### src/rtl/mem_arbiter.sv
`default_nettype none
// ============================================================================
// Module      : mem_arbiter
// Description : Shares the single virtual memory bus between the instruction
//               fetch port and the load/store data port. One request is
//               served at a time; data wins over fetch unless a pending fetch
//               has been passed over STARVE_LIMIT times in a row.
// Revision    : 1.0 - initial release
// ============================================================================
module mem_arbiter #(
  parameter int MEM_LATENCY  = 1,
  parameter int STARVE_LIMIT = 4
) (
  input  logic        clk,
  input  logic        rst,
  // instruction fetch port
  input  logic        fetchReq_i,
  input  logic [31:0] fetchAddr_i,
  output logic [31:0] fetchRdata_o,
  output logic        fetchAck_o,
  // load/store port
  input  logic        dataReq_i,
  input  logic        dataWe_i,
  input  logic [31:0] dataAddr_i,
  input  logic [31:0] dataWdata_i,
  output logic [31:0] dataRdata_o,
  output logic        dataAck_o,
  // virtual memory bus
  output logic [31:0] addressVirt_o,
  output logic [31:0] dataInVirt_o,
  output logic        wEnVirt_o,
  input  logic [31:0] dataOutVirt_i,
  // status
  output logic        busy_o
);

  localparam logic [2:0] LAT_C    = 3'(MEM_LATENCY);
  localparam logic [3:0] STARVE_C = 4'(STARVE_LIMIT);

  typedef enum logic [1:0] {
    S_IDLE   = 2'd0,
    S_ACCESS = 2'd1,
    S_DONE   = 2'd2
  } state_t;

  state_t      state_q,      state_d;
  logic        ownerData_q,  ownerData_d;   // 1 = data port owns the bus
  logic        isStore_q,    isStore_d;
  logic [2:0]  latCnt_q,     latCnt_d;
  logic [3:0]  starveCnt_q,  starveCnt_d;
  logic [31:0] addr_q,       addr_d;
  logic [31:0] wdata_q,      wdata_d;
  logic        wEn_q,        wEn_d;
  logic [31:0] fetchRdata_q, fetchRdata_d;
  logic [31:0] dataRdata_q,  dataRdata_d;

  logic starved;
  logic grantFetch;
  logic grantData;

  // Arbitration: data first, except when the fetch has waited too long.
  always_comb begin
    starved    = (starveCnt_q == STARVE_C);
    grantFetch = fetchReq_i && (!dataReq_i || starved);
    grantData  = dataReq_i && !grantFetch;
  end

  // Next-state and datapath decode for the IDLE/ACCESS/DONE sequence.
  always_comb begin
    state_d      = state_q;
    ownerData_d  = ownerData_q;
    isStore_d    = isStore_q;
    latCnt_d     = latCnt_q;
    starveCnt_d  = starveCnt_q;
    addr_d       = addr_q;
    wdata_d      = wdata_q;
    wEn_d        = 1'b0;   // write strobe lasts only the first ACCESS cycle
    fetchRdata_d = fetchRdata_q;
    dataRdata_d  = dataRdata_q;

    case (state_q)
      S_IDLE: begin
        // A fetch that is not waiting has nothing to be starved of.
        if (!fetchReq_i) begin
          starveCnt_d = 4'd0;
        end
        if (grantFetch) begin
          ownerData_d = 1'b0;
          isStore_d   = 1'b0;
          addr_d      = fetchAddr_i;
          latCnt_d    = 3'd0;
          starveCnt_d = 4'd0;
          state_d     = S_ACCESS;
        end else if (grantData) begin
          ownerData_d = 1'b1;
          isStore_d   = dataWe_i;
          addr_d      = dataAddr_i;
          latCnt_d    = 3'd0;
          if (dataWe_i) begin
            wdata_d = dataWdata_i;
            wEn_d   = 1'b1;
          end
          // Count data grants that overtook a waiting fetch; saturating.
          if (fetchReq_i && !starved) begin
            starveCnt_d = starveCnt_q + 4'd1;
          end
          state_d = S_ACCESS;
        end
      end

      S_ACCESS: begin
        if (isStore_q) begin
          state_d = S_DONE;
        end else if (latCnt_q == LAT_C) begin
          // Read data is valid now; route it to whoever owns the bus.
          if (ownerData_q) begin
            dataRdata_d = dataOutVirt_i;
          end else begin
            fetchRdata_d = dataOutVirt_i;
          end
          state_d = S_DONE;
        end else begin
          latCnt_d = latCnt_q + 3'd1;
        end
      end

      S_DONE: begin
        // Requests are deliberately ignored here so the requester has a
        // cycle to drop or replace its request after the ack.
        state_d = S_IDLE;
      end

      default: begin
        state_d = S_IDLE;
      end
    endcase
  end

  // State and datapath registers with synchronous active-low reset.
  always_ff @(posedge clk) begin
    if (!rst) begin
      state_q      <= S_IDLE;
      ownerData_q  <= 1'b0;
      isStore_q    <= 1'b0;
      latCnt_q     <= 3'd0;
      starveCnt_q  <= 4'd0;
      addr_q       <= 32'd0;
      wdata_q      <= 32'd0;
      wEn_q        <= 1'b0;
      fetchRdata_q <= 32'd0;
      dataRdata_q  <= 32'd0;
    end else begin
      state_q      <= state_d;
      ownerData_q  <= ownerData_d;
      isStore_q    <= isStore_d;
      latCnt_q     <= latCnt_d;
      starveCnt_q  <= starveCnt_d;
      addr_q       <= addr_d;
      wdata_q      <= wdata_d;
      wEn_q        <= wEn_d;
      fetchRdata_q <= fetchRdata_d;
      dataRdata_q  <= dataRdata_d;
    end
  end

  // Output mapping: acks and busy decode directly from the state register.
  always_comb begin
    addressVirt_o = addr_q;
    dataInVirt_o  = wdata_q;
    wEnVirt_o     = wEn_q;
    fetchRdata_o  = fetchRdata_q;
    dataRdata_o   = dataRdata_q;
    fetchAck_o    = (state_q == S_DONE) && !ownerData_q;
    dataAck_o     = (state_q == S_DONE) &&  ownerData_q;
    busy_o        = (state_q != S_IDLE);
  end

endmodule
`default_nettype wire
### config.mk
export PLATFORM = asap7
export DESIGN_NAME = mem_arbiter
export DESIGN_NICKNAME = d
export VERILOG_FILES = /design/src/rtl/mem_arbiter.sv
export SDC_FILE = /design/constraint.sdc
export NUM_CORES = 1
export LEC_CHECK = 0
export BUFFER_PORTS_ARGS = -buffer_cell BUFx2_ASAP7_75t_R
export CORE_MARGIN = 1
export CORE_UTILIZATION = 52
export CORNER = BC
export CTS_CLUSTER_SIZE = 16
export DETAILED_ROUTE_END_ITERATION = 10
export PLACE_DENSITY = 0.82
export SYNTH_ARGS = -nofsm -noshare
export SYNTH_HDL_FRONTEND = slang
export SYNTH_SLANG_ARGS = --single-unit
export TNS_END_PERCENT = 20
### constraint.sdc
# times in ps, capacitances in fF
create_clock -name clk -period 220 [get_ports clk]
set_clock_uncertainty 5 [all_clocks]
set_input_delay 44 -clock clk [delete_from_list [all_inputs] [get_ports clk]]
set_output_delay 44 -clock clk [all_outputs]
set_load 1 [all_outputs]
==> results.py, run 1 <==
metrics = {
    "outcome": {
        "status": "finished clean",
    },
    "power": {
        "powerDensity_nw_per_um2": 22810,
        "leakage_uw": 0.08241,
        "vdd_ir_drop_max_mv": 9.023,
    },
    "worst_setup_path": {
        "worstPathArrival_ps": 161,
        "cp_max_fo": 9,
        "crit_type": "reg2out",
        "end_kind": "output pin",
        "start_kind": "register",
        "critPathMaxStageDelay_ps": 49,
        "cp.required_ps": 171,
        "crit_path_cell_trace": "AND2x4, INVx4, BUFx2",
        "slowest_stage": "DFFHQNx2",
    },
    "die": {
        "fp.coreArea_um2": 185.9,
        "row_count": 50,
        "initial_core_util_pct": 53.25,
        "die_x_um": 15.80,
        "io_pins": 265,
        "fp.dieH_um": 15.80,
        "die-area_um2": 249.5,
    },
    "min_path": {
        "hold_class": "in2reg",
    },
    "route": {
        "totalWireLength_um": 2456,
        "drt_iter0_drc": 249,
        "vias": 8435,
        "ant_nets": 0,
        "via_per_inst": 7.531,
        "routedWlPerCell_um": 2.193,
        "firstDrtPassIters": 4,
        "drcViolationCount": 0,
    },
    "timing": {
        "max_clock_freq_mhz": 4761,
        "finalSetupTns_ps": 0,
        "rsz0062_at_grt": "false",
        "timing.final.crit_period_ps": 210.1,
        "min_period_over_period_pct": 95.48,
        "tightest_slew_ps": 103.7,
        "maxSlewHeadroom_pct": 67.59,
        "hold_viol": 0,
        "setup_violations": 0,
        "slew_violations": 0,
    },
    "global_routing": {
        "m4_usage_pct": 5.692,
        "grt_remaining_overflow": 0,
        "grt_pass1_vias": 7763,
        "grt_pass1_wl_um": 3792,
        "grt_usage_pct": 11.65,
        "m3_usage_pct": 21.32,
        "grt_max_degree": 67,
        "busiest_layer": "M2",
        "use_m2_pct": 26.45,
    },
    "cells_and_area": {
        "final_cell_mix": "BUFx2, INVx1, DFFHQNx1",
        "layout.cells.non_filler": 1120,
        "final_common_cell": "BUFx2",
        "syn_to_final_growth_pct": 25.70,
        "drive_gt1_share_pct": 53.14,
        "diodes": 0,
        "nets": 1140,
        "post-route-util_pct": 66.93,
        "nFillCells": 976,
    },
    "yosys": {
        "async_flop_share_pct": 0,
        "synth.ff_latch_count": 140,
        "yosys.cell_types.count": 32,
        "synthFlopType": "DFFHQNx1",
        "syn_inst": 776,
        "synth_largest_area_cell": "DFFHQNx1",
        "synth_top_area_share_pct": 41.24,
        "syn_avg_cell_area_um2": 0.1276,
        "synth_nets": 909,
        "synth_area_um2": 98.98,
        "synth_warnings": 1,
        "yosys-top-cells-area": "DFFHQNx1, OA211x2, OR4x1",
        "seq_area_frac_synth_pct": 41.24,
    },
    "clocking": {
        "cts_hold_buf": 0,
        "cts_buffer_depth": 2,
        "cts_tree": "done",
        "clock_sinks": 140,
        "clkTransAtPathRegs_ps": 14,
        "htree_levels": 4,
        "clock_latency_ps": 61,
        "cts_root_buf": "BUFx4",
        "cts_buffers": 17,
    },
    "job": {
        "drv_cap": 0,
    },
    "placement": {
        "dp_cells": 1086,
        "gp_congestion": 0.5678,
        "portBuffers": 264,
        "hpwlAfterDp_um": 1716,
    },
}
## cells by family after synthesis
| group | after synthesis | synth area share, % |
|---|---|---|
| simple gates | 234 | 23.89 |
| buf+inv | 226 | 13.76 |
| flops | 140 | 41.24 |
| compound gates | 176 | 21.11 |
## Yosys cell counts, types with 7 or more instances
cell type / n
AND3x1: 7
AND4x2: 30
BUFx2: 53
BUFx3: 10
BUFx6f: 14
DFFHQNx1: 140
INVx1: 141
OA211x2: 99
OA21x2: 39
OA22x2: 32
OR3x1: 69
OR4x1: 99
## metal layers
metal	routed length (um)	vias up
M1	-	3258
M2	870	4325
M3	1099	699
M4	357	153
M5	128	0
M6	0	0
M7	0	-
## worst max-delay path: cells and delay by family, from the launching register on
family | cells | cell delay (ps)
buffers and inverters | 2 | 25
DFF | 1 | 49
and+or+nand+nor | 1 | 23
## state kept, by name, indices dropped and copies added, names as in the netlist
name / flops
addressVirt_o: 32
dataInVirt_o: 32
dataRdata_o: 32
fetchRdata_o: 32
starveCnt_q: 4
latCnt_q: 3
state_q: 2
isStore_q: 1
ownerData_q: 1
wEnVirt_o: 1
## worst paths after layout
check / startpoint / slack, ps / endpoint / cells past startpoint
hold / removal: dataAddr_i[8] / 4 / addressVirt_o[8] / 3
setup reg to reg: state_q[0] / 11 / dataInVirt_o[29] / 5
hold reg to reg: starveCnt_q[3] / 44 / starveCnt_q[3] / 1
setup / recovery: state_q[0] / 10 / busy_o / 3
## final cells by class
cell class	instances	area, um^2	area share [%]
clock buffer	21	4.913	3.949
multi-input combinational	410	44.54	35.80
tap	100	2.916	2.344
sequential	140	40.85	32.83
timing repair buffer	292	22.63	18.19
inverter	146	6.488	5.214
clock inverter	11	2.085	1.676
## stage by stage
stage | cell area (um^2) | total power [uW] | hold WS [ps] | setup WS, ps
after CTS | 124.2 | 2843 | 2.782 | 2.322
after floorplan | 98.98 | 1555 | 41.29 | 32.44
final | 124.4 | 2839 | 4.483 | 9.950
after global placement | 117.2 | 1704 | 42.80 | 18.03
after detailed placement | 117.2 | 1705 | 43.36 | 16.68
after global routing | 124.4 | 2903 | 1.482 | 3.869
## report_power, final
part / internal, uW / switching [uW]
logic: 292 / 294
clock network: 684 / 471
registers: 1070 / 25.4
total: 2050 / 791
## repair_timing
action	4_1_cts	5_1_grt
gates resized for setup	0	2
setup buffers	0	2
endpoints found under the setup margin	0	1
Power figures use the tool's default switching activity.
==> run 2: changes to the inputs <==
CELL_PAD_IN_SITES_DETAIL_PLACEMENT = 0   (was default)
CELL_PAD_IN_SITES_GLOBAL_PLACEMENT = 1   (was default)
CORE_UTILIZATION = 39   (was 52)
HOLD_SLACK_MARGIN = 6.0   (was default)
PLACE_DENSITY = default   (was 0.82)
PLACE_DENSITY_LB_ADDON = 0.1   (was default)
SETUP_SLACK_MARGIN = 20.0   (was default)
==> run 2 against run 1 <==
Net effect:
- maximum frequency down 0.54%
- final cell count up 9.3%
- combinational power up 12%
- via count up 4.3%
- sequential power about the same
- routed wire length up 11%
- hold slack better by 6.2 ps
- non-clock buffer count up 88
- highest routed layer unchanged
==> results.py, run 2 (synthesis gave the netlist of run 1 again) <==
metrics = {
    "global_routing": {
        "grt_pass1_vias": 8150,
        "grt_remaining_overflow": 0,
        "grt_max_degree": 49,
        "grt_pass1_wl_um": 4159,
        "grt_usage_pct": 9.955,
    },
    "power": {
        "p_clk_share_pct": 36.7,
        "leakage_uw": 0.08746,
        "power_switching_uw": 767.5,
        "combPwrFrac_pct": 23.8,
        "vdd_ir_drop_max_mv": 6.506,
        "p_int_uw": 1999,
        "p_seq_share_pct": 39.6,
        "powerDensity_nw_per_um2": 21100,
        "p_sw_share_pct": 27.74,
        "power_uw": 2767,
    },
    "route": {
        "ant_nets": 0,
        "routedWlPerCell_um": 2.230,
        "vias": 8795,
        "firstDrtPassIters": 4,
        "drt_iter0_drc": 235,
        "drcViolationCount": 0,
        "totalWireLength_um": 2730,
        "via_per_inst": 7.185,
    },
    "worst_setup_path": {
        "r2r_slack_ps": 13,
        "r2r_start": "state_q[1]",
        "critPathBufInv": 3,
        "cp_max_fo": 3,
        "worstPathArrival_ps": 162,
        "endpoint": "dataAck_o",
        "cp.required_ps": 171,
        "crit_family": "flip-flops",
        "slowest_stage": "DFFHQNx1",
        "end_kind": "output pin",
        "critPathMaxStageDelay_ps": 46,
        "rr_worst_depth": 6,
        "worstSetupStartpoint": "ownerData_q",
        "crit_path_cell_trace": "INVx2, BUFx6f, AND3x1, BUFx3",
        "path_depth": 4,
        "r2r-end": "addressVirt_o[25]",
        "start_kind": "register",
        "crit_type": "reg2out",
    },
    "clocking": {
        "clock_latency_ps": 62,
        "cts_buffer_depth": 2,
        "cts_root_buf": "BUFx4",
        "clock_sinks": 140,
        "cts_buffers": 17,
        "cts_tree": "done",
        "clkTransAtPathRegs_ps": 14,
        "htree_levels": 4,
    },
    "placement": {
        "portBuffers": 264,
        "hpwlAfterDp_um": 1838,
        "gp_congestion": 0.5413,
    },
    "cells_and_area": {
        "final_common_cell": "BUFx2",
        "final_cell_mix": "BUFx2, INVx1, DFFHQNx1",
        "drive_gt1_share_pct": 56.86,
        "nets": 1229,
        "diodes": 0,
        "syn_to_final_growth_pct": 32.49,
    },
    "die": {
        "fp.dieH_um": 17.93,
        "io_pins": 265,
        "die-area_um2": 321.5,
        "row_count": 58,
        "die_x_um": 17.93,
        "fp.coreArea_um2": 248.6,
        "initial_core_util_pct": 39.81,
    },
    "timing": {
        "slew_violations": 0,
        "setup_violations": 0,
        "maxSlewHeadroom_pct": 75.25,
        "rsz0062_at_grt": "true",
        "min_period_over_period_pct": 96.00,
        "timing.final.crit_period_ps": 211.2,
        "hold_viol": 0,
        "tightest_slew_ps": 79.21,
        "finalSetupTns_ps": 0,
        "max_clock_freq_mhz": 4735,
    },
    "min_path": {
        "hold_class": "in2reg",
    },
    "outcome": {
        "status": "finished clean",
    },
    "job": {
        "drv_cap": 0,
    },
}
run 2: changes by cell type in the layout (fill, tap and decap cells not counted), sizes merged:
cell,delta
NOR3,+1
BUF,+88
INV,+2
CKINVDC,-3
run 2: what timing repair did:
item,4_1_cts,5_1_grt
pin swaps,2,4
setup buffers,8,7
endpoints found under the hold margin,32,1
cloned,1,1
setup endpoints to repair,37,132
resized for setup,10,3
hold buffers,63,1
run 2: area by class of cell:
| cell class | instances | area (um^2) |
|---|---|---|
| Tap cell | 116 | 3.383 |
| Sequential cell | 140 | 40.84 |
| Timing Repair Buffer | 380 | 30.09 |
| Clock inverter | 10 | 1.152 |
| Clock buffer | 21 | 4.345 |
| Inverter | 146 | 6.503 |
| Fill cell | 1391 | 117.5 |
| Multi-Input combinational cell | 411 | 44.83 |
run 2: power by group through the flow:
stage | sequential (uW) | combinational, uW | clock [uW]
floorplan | 1120 | 433 | 0
global placement | 1130 | 599 | 0
detailed placement | 1130 | 597 | 0
CTS | 1100 | 646 | 1030
global route | 1100 | 688 | 1060
finish | 1090 | 658 | 1010
run 2: how the worst min path moves through the flow:
stage	slack, ps	from	endpoint	cells after the start
finish	11	dataWdata_i[23]	dataInVirt_o[23]	3
detailed placement	43	state_q[1]	state_q[1]	1
global route	8	dataWdata_i[28]	dataInVirt_o[28]	3
CTS	7	fetchAddr_i[23]	addressVirt_o[23]	3
floorplan	41	starveCnt_q[3]	starveCnt_q[3]	1
global placement	44	state_q[1]	state_q[1]	1
run 2: stage by stage:
stage	cell area [um^2]	hold WS, ps	instances	util (%)	setup WS (ps)
final	131.1	10.65	1224	52.75	8.800
after global routing	131.1	7.909	1224	52.75	-0.2132
after CTS	130.2	6.512	1215	52.36	6.537
after detailed placement	118.7	43.29	1112	47.74	-1.803
after global placement	118.7	43.68	1112	47.74	-0.3954
after floorplan	98.98	41.29	776	-	32.44
run 2: metal layers:
metal | up-vias | wire length, um | part of all wire, % | global-route usage (%)
M1 | 3436 | - | - | -
M2 | 4617 | 1122 | 41 | 23.63
M3 | 592 | 1189 | 44 | 18.06
M4 | 150 | 299 | 11 | 4.306
M5 | 0 | 118 | 4.3 | 3.122
M6 | 0 | 0 | 0 | 0
M7 | - | 0 | 0 | 0
run 2: worst register-to-register path, stage delays in order (launching register included):
cell      delay [ps]
DFFHQNx2          49
AND2x4            20
BUFx3             20
NAND2x2           22
BUFx4             38
OR3x1             20
AND4x2            24
==> run 3: changes to the inputs <==
ABC_AREA = 1   (was default)
CORE_UTILIZATION = 40   (was 39)
==> run 3 against run 2 <==
Net effect:
- via count decreased by 6.3%
- utilization grew 3.5 points
- sequential power about the same
- first-iteration DRC count shrank 44%
- critical endpoint is now fetchAck_o
- sequential cell count unchanged
- register-to-register slack improved by 9.5 ps
- routed wire length down 12%
- synthesized cell count up 13%
==> results.py, run 3 <==
metrics = {
    "placement": {
        "dp_cells": 1236,
        "gp_congestion": 0.5375,
        "portBuffers": 264,
        "post_dp_cell_area_um2": 129.0,
        "hpwlAfterDp_um": 1748,
    },
    "route": {
        "wl_m2_um": 962,
        "dr_wl_m4_um": 201,
        "via_per_inst": 5.707,
        "vias": 8241,
        "drcViolationCount": 0,
        "wl_m3_um": 1114,
        "firstDrtPassIters": 3,
        "routedWlPerCell_um": 1.663,
        "ant_nets": 0,
        "totalWireLength_um": 2402,
        "drt_iter0_drc": 131,
    },
    "yosys": {
        "synth_largest_area_cell": "DFFHQNx1",
        "synth_warnings": 1,
        "synth.ff_latch_count": 140,
        "yosys-top-cells-area": "DFFHQNx1, AOI21x1, OAI21x1",
        "syn_avg_cell_area_um2": 0.1228,
        "syn_inst": 877,
        "synth_top_area_share_pct": 37.90,
        "async_flop_share_pct": 0,
        "synth_area_um2": 107.7,
        "yosys.cell_types.count": 30,
        "synth_common_cells": "INVx1, DFFHQNx1, AOI21x1",
        "seq_area_frac_synth_pct": 37.90,
        "post-synth-top-count-cell": "INVx1",
        "synthFlopType": "DFFHQNx1",
        "synth_nets": 1010,
    },
    "die": {
        "initial_core_util_pct": 40.63,
        "row_count": 60,
        "fp.dieH_um": 18.41,
        "die_x_um": 18.41,
        "fp.coreArea_um2": 265.1,
        "io_pins": 265,
        "die-area_um2": 338.9,
    },
    "global_routing": {
        "grt_max_degree": 48,
        "grt_pass1_wl_um": 3915,
        "grt_remaining_overflow": 0,
        "grt_usage_pct": 8.748,
        "grt_pass1_vias": 8247,
    },
    "worst_setup_path": {
        "crit_type": "reg2out",
        "cp_max_fo": 2,
        "critPathMaxStageDelay_ps": 42,
        "cp.required_ps": 171,
        "end_kind": "output pin",
        "start_kind": "register",
        "r2r_slack_ps": 23,
        "crit_family": "flip-flops",
        "slowest_stage": "DFFHQNx1",
        "worstPathArrival_ps": 152,
        "crit_path_cell_trace": "BUFx3, AND3x1, BUFx3",
        "critPathBufInv": 2,
        "crit_path_frequent_cell": "BUFx3",
    },
    "timing": {
        "finalSetupTns_ps": 0,
        "tightest_slew_ps": 120.2,
        "maxSlewHeadroom_pct": 62.43,
        "rsz0062_at_grt": "true",
        "hold_slack_ps": 9.340,
        "setup_violations": 0,
        "timing.final.crit_period_ps": 201.0,
        "slew_violations": 0,
        "hold_viol": 0,
        "max_clock_freq_mhz": 4976,
        "min_period_over_period_pct": 91.35,
    },
    "cells_and_area": {
        "nFillCells": 1479,
        "register_area_um2": 40.84,
        "final_common_cell": "BUFx2",
        "final_cell_mix": "BUFx2, INVx1, DFFHQNx1",
        "drive_gt1_share_pct": 43.20,
        "layout.cells.non_filler": 1444,
        "nets": 1444,
        "postLayoutCellArea_um2": 149.2,
        "diodes": 0,
        "syn_to_final_growth_pct": 38.49,
        "multi_input_area_um2": 51.04,
    },
    "power": {
        "p_int_uw": 2090,
        "combPwrFrac_pct": 23.1,
        "power_uw": 2938,
        "p_clk_share_pct": 39.9,
        "vdd_ir_drop_max_mv": 8.191,
        "power_switching_uw": 847.1,
        "p_sw_share_pct": 28.84,
        "powerDensity_nw_per_um2": 19700,
        "p_seq_share_pct": 37.1,
        "leakage_uw": 0.09011,
    },
    "clocking": {
        "clock_latency_ps": 62,
        "clock_sinks": 140,
        "cts_root_buf": "BUFx4",
        "cts_buffer_depth": 2,
        "htree_levels": 4,
        "cts_buffers": 17,
        "clkTransAtPathRegs_ps": 14,
        "cts_tree": "done",
    },
    "min_path": {
        "hold_class": "in2reg",
    },
    "job": {
        "drv_cap": 0,
    },
    "outcome": {
        "status": "finished clean",
    },
}
==> run 3: final cells by class <==
cell class | instances | share of cell area (%)
Inverter | 240 | 7.146
Tap cell | 120 | 2.346
Timing Repair Buffer | 469 | 24.29
Clock buffer | 23 | 3.529
Clock inverter | 9 | 1.085
Multi-Input combinational cell | 443 | 34.22
Sequential cell | 140 | 27.38
==> run 3: final timing paths <==
kind,from,to,cells past startpoint
max,ownerData_q,fetchAck_o,3
min,fetchAddr_i[4],addressVirt_o[4],5
max reg2reg,state_q[1],dataInVirt_o[10],8
min reg2reg,dataRdata_o[29],dataRdata_o[29],3
==> run 3: timing repair <==
action	4_1_cts	5_1_grt
setup buffers	5	9
hold buffers	160	1
pin swaps	1	3
endpoints found under the setup margin	3	55
endpoints found under the hold margin	128	1
gates cloned	0	1
resized for setup	2	7
==> run 3: logic make-up after synthesis <==
| kind of cell | after synthesis | share of synthesized area, % |
|---|---|---|
| buffers and inverters | 294 | 14.70 |
| xor gates and xnor gates | 3 | 0.4467 |
| and+or+nand+nor | 168 | 17.46 |
| DFF | 140 | 37.90 |
| AOI/OAI and AO/OA | 272 | 29.48 |
==> run 3: worst min-delay path, cell delays in order <==
cell,delay (ps)
BUFx2,10
INVx1,6
NOR3x1,11
OAI21x1,10
AOI21x1,7
==> run 3: through the flow <==
step | setup WS [ps] | utilization (%)
6_report | 19.04 | 56.27
5_1_grt | 11.76 | 56.27
4_1_cts | 16.33 | 55.85
3_5_place_dp | 21.83 | 48.68
3_3_place_gp | 23.61 | 48.68
2_1_floorplan | 30.17 | -
==> run 3: routing by layer <==
| metal | vias to the layer above | part of all wire (%) | GRT usage (%) |
|---|---|---|---|
| M6 | 0 | 0 | 0 |
| M7 | - | 0 | 0 |
| M1 | 3531 | - | - |
| M5 | 0 | 5.2 | 3.110 |
| M2 | 4173 | 40 | 19.36 |
| M3 | 381 | 46 | 16.87 |
| M4 | 156 | 8.4 | 3.696 |
==> run 3: power groups by stage <==
stage,clock (uW),sequential [uW],combinational [uW]
after floorplan,0,1120,445
after global placement,0,1120,601
after detailed placement,0,1120,602
after CTS,1190,1090,674
after global routing,1210,1090,714
final,1170,1090,677
